File: src/rtl/afifo_rd_ptr_empty_if.sv
// Read-side port bundle of the async FIFO pointer/empty stage.
// slave = pointer/empty block, master = consumer driving rd_en and the write Gray pointer.
interface afifo_rd_ptr_empty_if #(
  parameter int ADDR_WIDTH = 5
);
  logic                  rd_en;
  logic [ADDR_WIDTH:0]   wr_gray_async;
  logic [ADDR_WIDTH:0]   rd_gray;
  logic [ADDR_WIDTH-1:0] rd_addr;
  logic                  empty;
  logic                  almost_empty;
  logic [ADDR_WIDTH:0]   rd_count;
  logic                  underflow;

  modport master (
    output rd_en, wr_gray_async,
    input  rd_gray, rd_addr, empty, almost_empty, rd_count, underflow
  );

  modport slave (
    input  rd_en, wr_gray_async,
    output rd_gray, rd_addr, empty, almost_empty, rd_count, underflow
  );
endinterface

File: src/rtl/afifo_rd_ptr_empty.sv
// Async FIFO read domain: write-pointer synchronizer, read pointer, registered empty/underflow.
// Optional macro AFIFO_RD_COUNT_EN adds the Gray-to-binary converter, rd_count and almost_empty.
module afifo_rd_ptr_empty #(
  parameter int ADDR_WIDTH    = 5,
  parameter int SYNC_STAGES   = 2,
  parameter int AEMPTY_THRESH = 4
) (
  input logic                 rd_clk,
  input logic                 rd_rst_n,
  afifo_rd_ptr_empty_if.slave rif
);
  localparam int PW = ADDR_WIDTH + 1;

  if (SYNC_STAGES < 2 || SYNC_STAGES > 4) begin : g_bad_sync
    $error("afifo_rd_ptr_empty: SYNC_STAGES must be in 2..4");
  end
  if (AEMPTY_THRESH < 0 || AEMPTY_THRESH > (1 << ADDR_WIDTH)) begin : g_bad_thresh
    $error("afifo_rd_ptr_empty: AEMPTY_THRESH out of range");
  end

  function automatic logic [PW-1:0] bin2gray(input logic [PW-1:0] b);
    return (b >> 1) ^ b;
  endfunction

  // Stage p0: write Gray pointer crossing into rd_clk, plain flop chain
  logic [PW-1:0] wq_p [SYNC_STAGES];
  logic [PW-1:0] wq_sync;

  always_ff @(posedge rd_clk or negedge rd_rst_n) begin
    if (!rd_rst_n) begin
      for (int i = 0; i < SYNC_STAGES; i++) wq_p[i] <= '0;
    end else begin
      wq_p[0] <= rif.wr_gray_async;
      for (int i = 1; i < SYNC_STAGES; i++) wq_p[i] <= wq_p[i-1];
    end
  end

  assign wq_sync = wq_p[SYNC_STAGES-1];

  // Stage p1: read pointer advance and flag generation
  logic [PW-1:0] rd_bin_p1;
  logic [PW-1:0] rd_gray_p1;
  logic          empty_p1;
  logic          underflow_p1;
  logic          rd_inc;
  logic [PW-1:0] rd_bin_next;
  logic [PW-1:0] rd_gray_next;
  logic          empty_next;

  always_comb begin
    rd_inc       = rif.rd_en & ~empty_p1;
    rd_bin_next  = rd_bin_p1 + {{ADDR_WIDTH{1'b0}}, rd_inc};
    rd_gray_next = bin2gray(rd_bin_next);
    // Full-width compare: the MSB separates "empty" from "full" when the low bits match
    empty_next   = (rd_gray_next == wq_sync);
  end

  always_ff @(posedge rd_clk or negedge rd_rst_n) begin
    if (!rd_rst_n) begin
      rd_bin_p1    <= '0;
      rd_gray_p1   <= '0;
      empty_p1     <= 1'b1;
      underflow_p1 <= 1'b0;
    end else begin
      rd_bin_p1    <= rd_bin_next;
      rd_gray_p1   <= rd_gray_next;
      empty_p1     <= empty_next;
      underflow_p1 <= rif.rd_en & empty_p1;
    end
  end

  assign rif.rd_gray   = rd_gray_p1;
  assign rif.rd_addr   = rd_bin_p1[ADDR_WIDTH-1:0];
  assign rif.empty     = empty_p1;
  assign rif.underflow = underflow_p1;

`ifdef AFIFO_RD_COUNT_EN
  localparam logic [PW:0] AE_TH = AEMPTY_THRESH[PW:0];

  function automatic logic [PW-1:0] gray2bin(input logic [PW-1:0] g);
    logic [PW-1:0] b;
    b[PW-1] = g[PW-1];
    for (int i = PW - 2; i >= 0; i--) b[i] = b[i+1] ^ g[i];
    return b;
  endfunction

  logic [PW-1:0] w_bin_sync;
  logic [PW-1:0] count_next;
  logic          aempty_next;
  logic [PW-1:0] rd_count_p1;
  logic          aempty_p1;

  always_comb begin
    w_bin_sync  = gray2bin(wq_sync);
    // Uses the post-read pointer so the count agrees with empty on the same edge
    count_next  = w_bin_sync - rd_bin_next;
    aempty_next = ({1'b0, count_next} <= AE_TH);
  end

  always_ff @(posedge rd_clk or negedge rd_rst_n) begin
    if (!rd_rst_n) begin
      rd_count_p1 <= '0;
      aempty_p1   <= 1'b1;
    end else begin
      rd_count_p1 <= count_next;
      aempty_p1   <= aempty_next;
    end
  end

  assign rif.rd_count     = rd_count_p1;
  assign rif.almost_empty = aempty_p1;
`else
  assign rif.rd_count     = '0;
  assign rif.almost_empty = empty_p1;
`endif

endmodule

File: src/flat_wrapper.sv
// flat-port wrapper written by rule: the top's interface ports become plain ports
module afifo_rd_ptr_empty_flat 
#(
  parameter int ADDR_WIDTH    = 5,
  parameter int SYNC_STAGES   = 2,
  parameter int AEMPTY_THRESH = 4
)
  (rd_clk, rd_rst_n, rif_rd_en, rif_wr_gray_async, rif_rd_gray, rif_rd_addr, rif_empty, rif_almost_empty, rif_rd_count, rif_underflow);
  afifo_rd_ptr_empty_if #(.ADDR_WIDTH(ADDR_WIDTH)) rif_i ();
  input logic rd_clk;
  input logic rd_rst_n;
  input wire logic [$bits(rif_i.rd_en)-1:0] rif_rd_en;
  input wire logic [$bits(rif_i.wr_gray_async)-1:0] rif_wr_gray_async;
  output wire logic [$bits(rif_i.rd_gray)-1:0] rif_rd_gray;
  output wire logic [$bits(rif_i.rd_addr)-1:0] rif_rd_addr;
  output wire logic [$bits(rif_i.empty)-1:0] rif_empty;
  output wire logic [$bits(rif_i.almost_empty)-1:0] rif_almost_empty;
  output wire logic [$bits(rif_i.rd_count)-1:0] rif_rd_count;
  output wire logic [$bits(rif_i.underflow)-1:0] rif_underflow;
  assign rif_i.rd_en = rif_rd_en;
  assign rif_i.wr_gray_async = rif_wr_gray_async;
  assign rif_rd_gray = rif_i.rd_gray;
  assign rif_rd_addr = rif_i.rd_addr;
  assign rif_empty = rif_i.empty;
  assign rif_almost_empty = rif_i.almost_empty;
  assign rif_rd_count = rif_i.rd_count;
  assign rif_underflow = rif_i.underflow;
  afifo_rd_ptr_empty #(.ADDR_WIDTH(ADDR_WIDTH), .SYNC_STAGES(SYNC_STAGES), .AEMPTY_THRESH(AEMPTY_THRESH)) u_core (.rd_clk(rd_clk), .rd_rst_n(rd_rst_n), .rif(rif_i));
endmodule
File: config.mk
export PLATFORM = ihp-sg13g2
export DESIGN_NAME = afifo_rd_ptr_empty_flat
export DESIGN_NICKNAME = d
export VERILOG_FILES = /design/src/rtl/afifo_rd_ptr_empty_if.sv /design/src/rtl/afifo_rd_ptr_empty.sv /design/src/flat_wrapper.sv
export SDC_FILE = /design/constraint.sdc
export NUM_CORES = 1
export LEC_CHECK = 0
export ABC_AREA = 1
export ABC_CLOCK_PERIOD_IN_PS = 1300
export BUFFER_PORTS_ARGS = -buffer_cell sg13g2_buf_2
export CORE_AREA = 18 18 81 84
export CTS_BUF_LIST = sg13g2_buf_16
export DETAILED_ROUTE_END_ITERATION = 8
export DIE_AREA = 0 0 99 102
export GPL_TIMING_DRIVEN = 0
export PLACE_DENSITY = 0.74
export SETUP_SLACK_MARGIN = 0.1
export SYNTH_ARGS = -nofsm -noshare
export SYNTH_HDL_FRONTEND = slang
export SYNTH_SLANG_ARGS = --single-unit
File: constraint.sdc
create_clock -name rd_clk -period 1.3 [get_ports rd_clk]
set_input_delay 0.065 -clock rd_clk [delete_from_list [all_inputs] [get_ports rd_clk]]
set_output_delay 0.065 -clock rd_clk [all_outputs]
set_load 0.005 [all_outputs]
### Yosys cells after proc, flatten, opt, wreduce, memory -nomap -nowiden

Cells that the tools add are included.

| word-level totals | value |
|---|---|
| register bits after elaboration | 26 |
| bits in latches | 0 |
| RAM bits | 0 |
| bits in read-only memories | 0 |
| output and inout bits | 20 |
| word-level logic and storage cells | 12 |
| memories kept | 0 |

| operators by class | value |
|---|---|
| add/sub/neg operators | 1 |
| multiply operators | 0 |
| div/mod/pow operators | 0 |
| order comparisons | 0 |
| equal/unequal tests | 1 |
| shifts and indexed selects | 0 |
| muxes and demuxes | 0 |
| bitwise gates (word level) | 4 |
| reduce and logical (&&, ||, !) cells | 0 |

Operator list:

| kind | count |
|---|---|
| $add A6 B1 Y6 | 1 |
| $eq A6 B6 Y1 | 1 |
| $xor A5 B6 Y6 | 1 |
| $and A1 B1 Y1 | 2 |
| $not A1 Y1 | 1 |

### Longest topological paths before layout

Gate-level depths: netlist of run 1.

| depth | value |
|---|---|
| depth after elaboration | 5 |
| depth in mapped cells | 10 |
| mapped depth without buffers | 10 |

### Worst setup path after synthesis of run 1

No wires, ideal clock.

| path | value |
|---|---|
| path type | reg-to-reg |
| from | register u_core.rd_bin_p1[1] |
| to | register u_core.empty_p1, in the netlist u_core.rif.almost_empty |
| arrival | 814 ps |
| data required time | 1,180 ps |
| slack | 366 ps |
| cell stages (with the launch flop) | 11 |
| buffers on the path | 0 |
| clock period less this slack | 934 ps |
| cell sequence | dfrbpq_1 inv_4 nor3_2 nand2_1 nand2_1 nand2_1 nand2_2 nand2_1 nand2_1 nor2b_1 nand2_1 |

| between the ends | value |
|---|---|
| cells in the longest elaborated chain, start to end | 3 |

Ends and longest elaborated chain:

| what | RTL line | RTL |
|---|---|---|
| from (decl) | afifo_rd_ptr_empty.sv:41 | `logic [PW-1:0] rd_bin_p1;` |
| from (signal assigned) | afifo_rd_ptr_empty.sv:65 | `rd_bin_p1 <= rd_bin_next;` |
| $add A6 B1 Y6 | afifo_rd_ptr_empty.sv:52 | `rd_bin_next = rd_bin_p1 + {{ADDR_WIDTH{1'b0}}, rd_inc};` |
| $xor A5 B6 Y6 | afifo_rd_ptr_empty.sv:22 | `return (b >> 1) ^ b;` |
| named net u_core.rd_gray_next[3] | afifo_rd_ptr_empty.sv:47 | `logic [PW-1:0] rd_gray_next;` |
| $eq A6 B6 Y1 | afifo_rd_ptr_empty.sv:55 | `empty_next = (rd_gray_next == wq_sync);` |
| to (signal assigned) | afifo_rd_ptr_empty.sv:67 | `empty_p1 <= empty_next;` |
| to (decl) | afifo_rd_ptr_empty.sv:43 | `logic empty_p1;` |

The timed path passes the listed nets, and every way through them passes these cells.

### Final worst setup path of run 1

| path | value |
|---|---|
| from | register u_core.empty_p1, in the netlist u_core.rif.almost_empty |
| to | register u_core.empty_p1, in the netlist u_core.rif.almost_empty |

| between the ends | value |
|---|---|
| cells in the longest elaborated chain, start to end | 5 |

Ends and longest elaborated chain:

| what | RTL line | RTL |
|---|---|---|
| $not A1 Y1 | afifo_rd_ptr_empty.sv:51 | `rd_inc = rif.rd_en & ~empty_p1;` |
| $and A1 B1 Y1 | afifo_rd_ptr_empty.sv:51 |  |
| $add A6 B1 Y6 | afifo_rd_ptr_empty.sv:52 |  |
| $xor A5 B6 Y6 | afifo_rd_ptr_empty.sv:22 |  |
| $eq A6 B6 Y1 | afifo_rd_ptr_empty.sv:55 |  |

Every way passes these cells.

==> results.txt, run 1 <==
----------------------------------------------------
[Status]
  Run status ... finished clean

[Critical path]
  Crit path buffers/inverters ... 1
  Sequence of cells on the critical path ... nand2_2 -> nor3_2 -> nand3_1 -> buf_1 -> nand3_1 -> nand3_1 -> nand2_1 -> nor2b_1 -> nand2_1
  Cell repeated most along the worst path ... nand3_1
  Crit path max-delay cell type ... dfrbpq_2
  CP Launch Type ... flop
  Worst EP required ... 1.32 ns
  Maximum fanout along the worst path ... 5
  Signal arrival time at the worst endpoint ... 1.14 ns
  Family with the most delay on the worst path ... simple AND/OR/NAND/NOR gates
  Critical Path End Type ... flop
  WS Path Type ... flop to flop
  Largest stage delay on the critical path ... 0.20 ns

[Cells and area]
  Non-filler cells in the finished layout ... 150
  Area growth, synth to finish ... 34.2%
  Final net count ... 158
  Layout cell share with drive strength beyond 1 ... 26.7%
  Finished Core Util ... 61.9%
  Antenna diode instance count ... 0

[STA]
  Top achievable clock speed ... 891 MHz
  Number of pins exceeding their max-slew limit in the final report ... 0
  Worst Max-Slew Pin Slew ... 0.212 ns
  Setup repair after global routing missed its margin ... no
  Worst Clk Skew ... 0.00199 ns
  Worst relative slew slack ... 91.6%
  Fin crit share ... 86.3%
  Final setup violation count ... 0
  Setup TNS after final layout ... 0 ns
  Number of hold violations in the final report ... 0
  Number of max-fanout violations in the final report ... 0
  Time the final worst path needs with I/O delays and setup ... 1.12 ns

[Routing]
  Iteration-0 DRC count of the detailed router ... 38
  Remaining design rule violation count ... 0
  Pre-Repair DR Iteration Count ... 4
  Via count of the routed design ... 783
  Final routed wirelength across all metal layers ... 2970 um
  Number of routed nets with antenna violations ... 0
  Wire length per cell ... 19.8 um
  Vias per inst ... 5.22

[Clocking]
  Total CTS buffers ... 5
  Clock tree root buffer cell ... buf_16
  CTS sink count ... 25
  CTS Buffer Depth ... 2
  Number of buffers inserted by hold repair at cts ... 0
  Clock latency on the worst-skew pair ... 0.13 ns
  TritonCTS clock tree ... done
  Clock transition at the registers of the reported paths ... 0.02 ns
  H-tree depth reported by CTS ... 2

[Floorplan]
  Die height ... 102 um
  Standard-cell rows ... 17
  Number of top-level pins ... 29
  Initial core utilization ... 46.2%
  Area of the placeable core ... 0.00401 sq mm
  Die width ... 99 um
  Die footprint ... 0.0101 sq mm
  Number of tapcells ... 0

[Power]
  Power density over cell area ... 1130 mW/mm^2
  VDD IR-drop max ... 11500 uV
  Switching share of power ... 22.9%
  Switching Power ... 0.639 mW
  Sequential Power Share ... 49.0%
  Internal power of the cells ... 2.16 mW
  Leakage ... 113 nW
  Portion of total power attributed to combinational logic ... 22.9%
  Share of power burned in the clock network ... 28.1%

[Hold path]
  Worst Hold Class ... input port to flop

[Logic synthesis]
  Flops & latches, synth ... 25
  Top cells by area, synth ... dfrbpq_1, nand2_1, nand3_1
  Post-synth top flop ... dfrbpq_1
  Netlist area before placement ... 0.00185 sq mm
  Yosys top cell area share ... 66.2%
  Part of the Yosys area used for sequential elements ... 66.2%
  Biggest area consumer among synthesized cells ... dfrbpq_1
  Distinct cell type count of the synthesized netlist ... 18
  Synth top cells by count ... dfrbpq_1, nand2_1, nand3_1
  Most used standard cell by instance count after synthesis ... dfrbpq_1
  Average footprint of a synthesized cell ... 19.5 sq um
  Synthesis Warnings ... 1
  Post-synthesis cell count ... 95

[Global routing]
  Overflow left after global routing ... 0
  Number of global-route vias before repair ... 687
  Largest net degree at the start of global routing ... 9
  Global-route wire length before repair ... 4400 um
  Aggregate global-route resource usage ... 4.23%
  Initial antenna violation count ... 0

[Placement]
  Number of cells after detailed placement ... 126
  HPWL reported at the end of detailed placement ... 2110 um
  # port buffers ... 22
  Routability congestion estimate ... 0.501

[Job]
  Number of max-cap violations ... 0

----------------------------------------------------
[sequential cells by signal (all words and copies together) (netlist names)]
name / cells
u_core.wq_p: 6
u_core.rif.underflow: 1
u_core.wq_sync: 6
u_core.rif.almost_empty: 1
u_core.rd_bin_p1: 6
u_core.rif.rd_gray: 5
[repair_timing]
item	4_1_cts	5_1_grt
resized for setup	0	3
hold endpoints to repair	0	0
setup buffers	0	16
setup endpoints to repair	0	1
[per-layer routing]
layer	GRT usage, %	routed length (um)
Metal5	0	0
Metal4	0	91
Metal3	6.58	1270
Metal2	10.8	1600
[power by group through the flow]
stage	Clock, mW	Combinational [mW]	Sequential (mW)
finish	0.786	0.640	1.37
global route	0.833	0.717	1.39
CTS	0.795	0.590	1.37
detailed placement	0	0.583	1.37
global placement	0	0.562	1.36
floorplan	0	0.363	1.36
[path summary, 6_finish.rpt]
path,start,end,slack [ns],depth (start not counted)
min reg2reg,u_core.wq_p[8],u_core.wq_sync[2],0.19,0
min in group asynchronous,rd_rst_n,u_core.rif.rd_gray[4],0.25,2
max in group asynchronous,rd_rst_n,u_core.wq_sync[1],0.77,3
max,u_core.rif.almost_empty,u_core.rif.almost_empty,0.18,9
min,rif_wr_gray_async[3],u_core.wq_p[9],0.02,1
max reg2reg,u_core.rif.almost_empty,u_core.rif.almost_empty,0.18,9
[final cells by class]
cell class	count	area (sq um)
buffer	7	50.8
clock buffer	5	227
clock inverter	3	16.3
fill	210	1530
inverter	9	56.2
multi-input combinational	53	519
sequential	25	1230
tie	6	43.5
timing repair buffer	42	345
[cell usage in the layout (no fill, tap or decap), drive strengths merged]
| cell type | n |
|---|---|
| and2 | 4 |
| buf | 54 |
| dfrbpq | 25 |
| inv | 12 |
| nand2 | 22 |
| nand2b | 2 |
| nand3 | 10 |
| nand4 | 2 |
| nor2 | 2 |
| nor2b | 3 |
| nor3 | 2 |
| tielo | 6 |
| xnor2 | 4 |
| xor2 | 2 |
[cells by family (layout without fill, tap and decap cells)]
kind of cell,after synthesis,in the layout,share of synthesized area [%]
buffers and inverters,16,66,5.78
flip-flops,25,25,66.2
AND/OR/NAND/NOR,47,47,22.9
other,1,6,0.392
XOR/XNOR,6,6,4.71
[through the flow]
step | total power [mW] | hold WS (ns) | worst slack (ns) | cell area, sq um
CTS | 2.75 | 0.0109 | 0.179 | 2360
global placement | 1.93 | 0.156 | 0.250 | 2090
detailed placement | 1.95 | 0.156 | 0.196 | 2120
floorplan | 1.73 | 0.0972 | 0.366 | 1890
global route | 2.94 | 0.00929 | 0.0854 | 2480
finish | 2.80 | 0.0190 | 0.178 | 2480
[worst reg2reg max path, stage by stage, from the launching register on]
cell and delay (ns):
dfrbpq_2 0.20, nand2_2 0.07, nor3_2 0.14, nand3_1 0.20, buf_1 0.12, nand3_1 0.04
nand3_1 0.10, nand2_1 0.06, nor2b_1 0.04, nand2_1 0.04
No activity file was read; power rests on OpenSTA's default activity.
==> run 2: changes to the inputs <==
Settings changed: GPL_ROUTABILITY_DRIVEN from default to 1, RECOVER_POWER from default to 25.
==> results.txt, run 2 (synthesis gave the netlist of run 1 again) <==
----------------------------------------------------
[Floorplan]
  Die footprint ... 0.0101 sq mm (unchanged)
  Area of the placeable core ... 0.00401 sq mm (unchanged)
  Initial core utilization ... 46.2% (unchanged)
  Die width ... 99 um (unchanged)
  Number of top-level pins ... 29 (unchanged)
  Number of tapcells ... 0 (unchanged)
  Die height ... 102 um (unchanged)
  Standard-cell rows ... 17 (unchanged)

[Critical path]
  Endpoint of the most critical setup path ... u_core.rif.almost_empty (unchanged)
  Worst Setup SP ... u_core.rif.almost_empty (unchanged)
  Logic depth of the worst register-to-register path ... 9 (unchanged)
  Number of logic stages on the critical path including buffering ... 9 (unchanged)
  Signal arrival time at the worst endpoint ... 1.14 ns (about the same)
  WS Path Type ... flop to flop (unchanged)
  Register-to-register setup slack ... 0.18 ns (about the same)
  Critical Path End Type ... flop (unchanged)
  Crit path max-delay cell type ... dfrbpq_2 (unchanged)
  Maximum fanout along the worst path ... 5 (unchanged)
  Largest stage delay on the critical path ... 0.20 ns (about the same)
  CP Launch Type ... flop (unchanged)
  R2R Path End ... u_core.rif.almost_empty (unchanged)
  Family with the most delay on the worst path ... simple AND/OR/NAND/NOR gates (unchanged)
  Source of the worst register-to-register timing path ... u_core.rif.almost_empty (unchanged)
  Worst EP required ... 1.32 ns (about the same)
  Cell repeated most along the worst path ... nand3_1 (unchanged)
  Sequence of cells on the critical path ... nand2_2 -> nor3_2 -> nand3_1 -> buf_1 -> nand3_1 -> nand3_1 -> nand2_1 -> nor2b_1 -> nand2_1 (unchanged)
  Crit path buffers/inverters ... 1 (unchanged)

[Hold path]
  Worst hold path stage count ... 1 (unchanged)
  Worst Hold Class ... input port to flop (unchanged)

[Cells and area]
  Layout cell share with drive strength beyond 1 ... 25.3% (was 26.7%)
  Antenna diode instance count ... 0 (unchanged)
  Leading cell types in the layout, fill and taps excluded ... buf_1, dfrbpq_1, buf_2 (unchanged)
  Final net count ... 158 (unchanged)
  Most common library cell in the layout ignoring fill and taps ... buf_1 (unchanged)
  Non-filler cells in the finished layout ... 150 (unchanged)
  Area growth, synth to finish ... 34.0% (was 34.2%)

[Routing]
  Vias per inst ... 5.22 (unchanged)
  Iteration-0 DRC count of the detailed router ... 38 (unchanged)
  Metal4 layer wire length in the routed design ... 91 um (unchanged)
  Sum of routed wire segments on Metal2 ... 1600 um (about the same)
  Remaining design rule violation count ... 0 (unchanged)
  Number of routed nets with antenna violations ... 0 (unchanged)
  Final routed wirelength across all metal layers ... 2960 um (was 2970 um)
  Wire length per cell ... 19.7 um (was 19.8 um)
  Metal3 wire len ... 1270 um (unchanged)
  Via count of the routed design ... 783 (unchanged)
  Pre-Repair DR Iteration Count ... 4 (unchanged)

[STA]
  Final setup violation count ... 0 (unchanged)
  Number of pins exceeding their max-slew limit in the final report ... 0 (unchanged)
  Worst relative slew slack ... 91.6% (unchanged)
  Worst Max-Slew Pin Slew ... 0.212 ns (unchanged)
  Final worst-path setup slack ... 0.178 ns (unchanged)
  Fin crit share ... 86.3% (unchanged)
  Setup TNS after final layout ... 0 ns (unchanged)
  Worst Clk Skew ... 0.00199 ns (unchanged)
  Number of max-fanout violations in the final report ... 0 (unchanged)
  Top achievable clock speed ... 891 MHz (unchanged)
  Number of hold violations in the final report ... 0 (unchanged)
  Time the final worst path needs with I/O delays and setup ... 1.12 ns (unchanged)
  Setup repair after global routing missed its margin ... no (unchanged)

[Placement]
  Worst setup slack before clock tree synthesis ... 0.196 ns (unchanged)
  Number of cells after detailed placement ... 126 (unchanged)
  Routability congestion estimate ... 0.501 (unchanged)
  HPWL reported at the end of detailed placement ... 2110 um (unchanged)
  # port buffers ... 22 (unchanged)

[Power]
  VDD IR-drop max ... 11500 uV (unchanged)
  Power density over cell area ... 1120 mW/mm^2 (was 1130 mW/mm^2)
  Leakage ... 114 nW (was 113 nW)

[Clocking]
  H-tree depth reported by CTS ... 2 (unchanged)
  Clock latency on the worst-skew pair ... 0.13 ns (about the same)
  TritonCTS clock tree ... done (unchanged)
  Total CTS buffers ... 5 (unchanged)
  Clock transition at the registers of the reported paths ... 0.02 ns (about the same)
  CTS sink count ... 25 (unchanged)
  Clock tree root buffer cell ... buf_16 (unchanged)
  Number of buffers inserted by hold repair at cts ... 0 (unchanged)
  CTS Buffer Depth ... 2 (unchanged)

[Global routing]
  Number of global-route vias before repair ... 687 (unchanged)
  Largest net degree at the start of global routing ... 9 (unchanged)
  Global-route wire length before repair ... 4400 um (unchanged)
  Aggregate global-route resource usage ... 4.23% (unchanged)
  Overflow left after global routing ... 0 (unchanged)
  Initial antenna violation count ... 0 (unchanged)

[Job]
  Number of max-cap violations ... 0 (unchanged)

[Status]
  Run status ... finished clean (unchanged)

----------------------------------------------------
## run 2: metal layers
metal | GRT usage (%) | share of wire (%)
Metal5 | 0 | 0
Metal4 | 0 | 3.1
Metal3 | 6.58 | 43
Metal2 | 10.8 | 54
## run 2: repair_timing
item | 4_1_cts | 5_1_grt
setup endpoints to repair | 0 | 1
gates resized for setup | 0 | 3
setup buffers | 0 | 16
endpoints found under the hold margin | 0 | 0
## run 2: worst min path at each step
stage,startpoint,endpoint,slack [ns]
finish,rif_wr_gray_async[3],u_core.wq_p[9],0.02
floorplan,rif_wr_gray_async[4],u_core.wq_p[10],0.1
global route,rif_wr_gray_async[4],u_core.wq_p[10],0.009
global placement,rif_wr_gray_async[4],u_core.wq_p[10],0.16
detailed placement,rif_wr_gray_async[4],u_core.wq_p[10],0.16
CTS,rif_wr_gray_async[4],u_core.wq_p[10],0.01
## run 2: power by group
| part | total [mW] | switching [mW] | internal [mW] |
|---|---|---|---|
| clock network | 0.786 | 0.220 | 0.567 |
| registers | 1.37 | 0.0869 | 1.28 |
| logic | 0.634 | 0.333 | 0.301 |
## run 2: per-stage QoR
| step | cell area [sq um] | hold slack, ns | power, mW | utilization [%] |
|---|---|---|---|---|
| CTS | 2360 | 0.0109 | 2.75 | 58.8 |
| detailed placement | 2120 | 0.156 | 1.95 | 52.8 |
| floorplan | 1890 | 0.0972 | 1.73 | - |
| finish | 2480 | 0.0190 | 2.79 | 61.9 |
| global placement | 2090 | 0.156 | 1.93 | 52.0 |
| global route | 2480 | 0.00929 | 2.93 | 61.9 |
## run 2: layout make-up
class | count | area (sq um)
Sequential cell | 25 | 1230
Timing Repair Buffer | 42 | 341
Multi-Input combinational cell | 53 | 519
Tie cell | 6 | 43.5
Buffer | 7 | 50.8
Fill cell | 208 | 1530
Clock buffer | 5 | 227
Clock inverter | 3 | 16.3
Inverter | 9 | 56.2
==> run 3: changes to the inputs <==
Settings changed: ABC_CLOCK_PERIOD_IN_PS 1300 to 1400.
Clock period 1.3 ns to 1.4 ns, I/O delays scaled along.
==> results.txt, run 3 (synthesis gave the netlist of run 1 again) <==
----------------------------------------------------
[Status]
  Run status ... finished clean (unchanged)

[Cells and area]
  Layout cell share with drive strength beyond 1 ... 26.9% (was 25.3%)
  FF+latch area ... 0.00122 sq mm (was 0.00123 sq mm)
  Number of fill cells ... 211 (was 208)
  Antenna diode instance count ... 0 (unchanged)
  Combined area of the multi-input logic cells ... 512 sq um (was 519 sq um)
  Most common library cell in the layout ignoring fill and taps ... dfrbpq_1 (was buf_1)
  Area growth, synth to finish ... 27.4% (was 34.0%)
  Leading cell types in the layout, fill and taps excluded ... dfrbpq_1, buf_2, nand2_1 (was buf_1, dfrbpq_1, buf_2)
  Final net count ... 142 (was 158)
  Finished Core Util ... 58.8% (was 61.9%)
  Non-filler cells in the finished layout ... 134 (was 150)

[Power]
  Leakage ... 121 nW (was 114 nW)
  VDD IR-drop max ... 11100 uV (was 11500 uV)
  Power, Total ... 2.54 mW (was 2.79 mW)
  Power density over cell area ... 1080 mW/mm^2 (was 1120 mW/mm^2)

[Routing]
  Wire length per cell ... 20.3 um (was 19.7 um)
  Iteration-0 DRC count of the detailed router ... 53 (was 38)
  Vias per inst ... 5.22 (about the same)
  Via count of the routed design ... 700 (was 783)
  Pre-Repair DR Iteration Count ... 4 (unchanged)
  Number of routed nets with antenna violations ... 0 (unchanged)
  Remaining design rule violation count ... 0 (unchanged)
  Final routed wirelength across all metal layers ... 2720 um (was 2960 um)

[Floorplan]
  Die footprint ... 0.0101 sq mm (unchanged)
  Die width ... 99 um (unchanged)
  Number of tapcells ... 0 (unchanged)
  Area of the placeable core ... 0.00401 sq mm (unchanged)
  Initial core utilization ... 46.2% (unchanged)
  Number of top-level pins ... 29 (unchanged)
  Die height ... 102 um (unchanged)
  Standard-cell rows ... 17 (unchanged)

[Global routing]
  Global-route wire length before repair ... 4400 um (unchanged)
  Aggregate global-route resource usage ... 4.23% (unchanged)
  Number of global-route vias before repair ... 687 (unchanged)
  Overflow left after global routing ... 0 (unchanged)
  Initial antenna violation count ... 0 (unchanged)
  Largest net degree at the start of global routing ... 9 (unchanged)

[Critical path]
  Sequence of cells on the critical path ... nand2_2 -> nor3_2 -> nand3_1 -> nand2_2 -> nand2_1 -> nand3_1 -> nand2_1 -> nor2b_1 -> nand2_1 (was nand2_2 -> nor3_2 -> nand3_1 -> buf_1 -> nand3_1 -> nand3_1 -> nand2_1 -> nor2b_1 -> nand2_1)
  Signal arrival time at the worst endpoint ... 1.15 ns (was 1.14 ns)
  Cell repeated most along the worst path ... nand2_1 (was nand3_1)
  Family with the most delay on the worst path ... simple AND/OR/NAND/NOR gates (unchanged)
  Crit path buffers/inverters ... 0 (was 1)
  Worst EP required ... 1.42 ns (was 1.32 ns)
  Crit path max-delay cell type ... dfrbpq_1 (was dfrbpq_2)
  WS Path Type ... flop to flop (unchanged)
  Largest stage delay on the critical path ... 0.22 ns (was 0.20 ns)
  CP Launch Type ... flop (unchanged)
  Maximum fanout along the worst path ... 5 (unchanged)
  Critical Path End Type ... flop (unchanged)
  Register-to-register setup slack ... 0.27 ns (was 0.18 ns)

[STA]
  Final setup violation count ... 0 (unchanged)
  Worst Max-Slew Pin Slew ... 0.212 ns (about the same)
  Setup repair after global routing missed its margin ... no (unchanged)
  Number of max-fanout violations in the final report ... 0 (unchanged)
  Worst Clk Skew ... 0.00217 ns (was 0.00199 ns)
  Final worst-path setup slack ... 0.271 ns (was 0.178 ns)
  Top achievable clock speed ... 886 MHz (was 891 MHz)
  Number of pins exceeding their max-slew limit in the final report ... 0 (unchanged)
  Time the final worst path needs with I/O delays and setup ... 1.13 ns (was 1.12 ns)
  Number of hold violations in the final report ... 0 (unchanged)
  Fin crit share ... 80.6% (was 86.3%)
  Worst relative slew slack ... 91.6% (about the same)
  Setup TNS after final layout ... 0 ns (unchanged)

[Clocking]
  Post-cts resize count ... 0 (unchanged)
  CTS sink count ... 25 (unchanged)
  H-tree depth reported by CTS ... 2 (unchanged)
  Post CTS Setup Buffer Count ... 0 (unchanged)
  Number of buffers inserted by hold repair at cts ... 0 (unchanged)
  TritonCTS clock tree ... done (unchanged)
  Total CTS buffers ... 5 (unchanged)
  Clock transition at the registers of the reported paths ... 0.02 ns (about the same)
  CTS Buffer Depth ... 2 (unchanged)
  Clock tree root buffer cell ... buf_16 (unchanged)
  Clock latency on the worst-skew pair ... 0.13 ns (about the same)

[Placement]
  Number of cells after detailed placement ... 126 (unchanged)
  HPWL reported at the end of detailed placement ... 2110 um (unchanged)
  Routability congestion estimate ... 0.501 (unchanged)
  # port buffers ... 22 (unchanged)
  Worst setup slack before clock tree synthesis ... 0.296 ns (was 0.196 ns)

[Hold path]
  Worst Hold Class ... input port to flop (unchanged)

[Job]
  Number of max-cap violations ... 0 (unchanged)

----------------------------------------------------
==> run 3: final timing paths <==
check,from,end,cells past startpoint
max in group asynchronous,rd_rst_n,u_core.wq_sync[1],3
worst min-delay path,rif_wr_gray_async[3],u_core.wq_p[9],1
worst max-delay path,u_core.rif.almost_empty,u_core.rif.almost_empty,9
min in group asynchronous,rd_rst_n,u_core.rif.rd_gray[4],2
worst min register to register,u_core.wq_p[8],u_core.wq_sync[2],0
worst max register to register,u_core.rif.almost_empty,u_core.rif.almost_empty,9
==> run 3: worst register-to-register path: stages, from the launching register on <==
cell,delay [ns]
dfrbpq_1,0.22
nand2_2,0.08
nor3_2,0.12
nand3_1,0.20
nand2_2,0.09
nand2_1,0.06
nand3_1,0.05
nand2_1,0.06
nor2b_1,0.07
nand2_1,0.06
==> run 3: layout make-up <==
type	instances	share of cell area, %
sequential	25	52.0
multi-input combinational	53	21.7
clock buffer	5	9.62
timing repair buffer	26	9.62
inverter	9	2.39
buffer	7	2.16
tie	6	1.85
clock inverter	3	0.693
==> run 3: metal layers <==
metal | share of wire [%] | GRT usage [%] | wire (um) | vias up
Metal1 | - | - | - | 384
Metal2 | 54 | 10.8 | 1480 | 308
Metal5 | 0 | 0 | 0 | -
Metal3 | 44 | 6.58 | 1200 | 8
Metal4 | 1.3 | 0 | 34 | 0
==> run 3: report_power, final <==
| part | switching [mW] | internal [mW] | total (mW) |
|---|---|---|---|
| Clock | 0.205 | 0.526 | 0.731 |
| Sequential | 0.0773 | 1.19 | 1.27 |
| Combinational | 0.287 | 0.253 | 0.540 |
| Total | 0.569 | 1.97 | 2.54 |
==> run 3: stage by stage <==
stage	hold WS (ns)	instance area [sq um]
after floorplan	0.102	1890
after global placement	0.161	2090
after detailed placement	0.161	2120
after CTS	0.0159	2360
after global routing	0.0143	2360
final	0.0240	2360
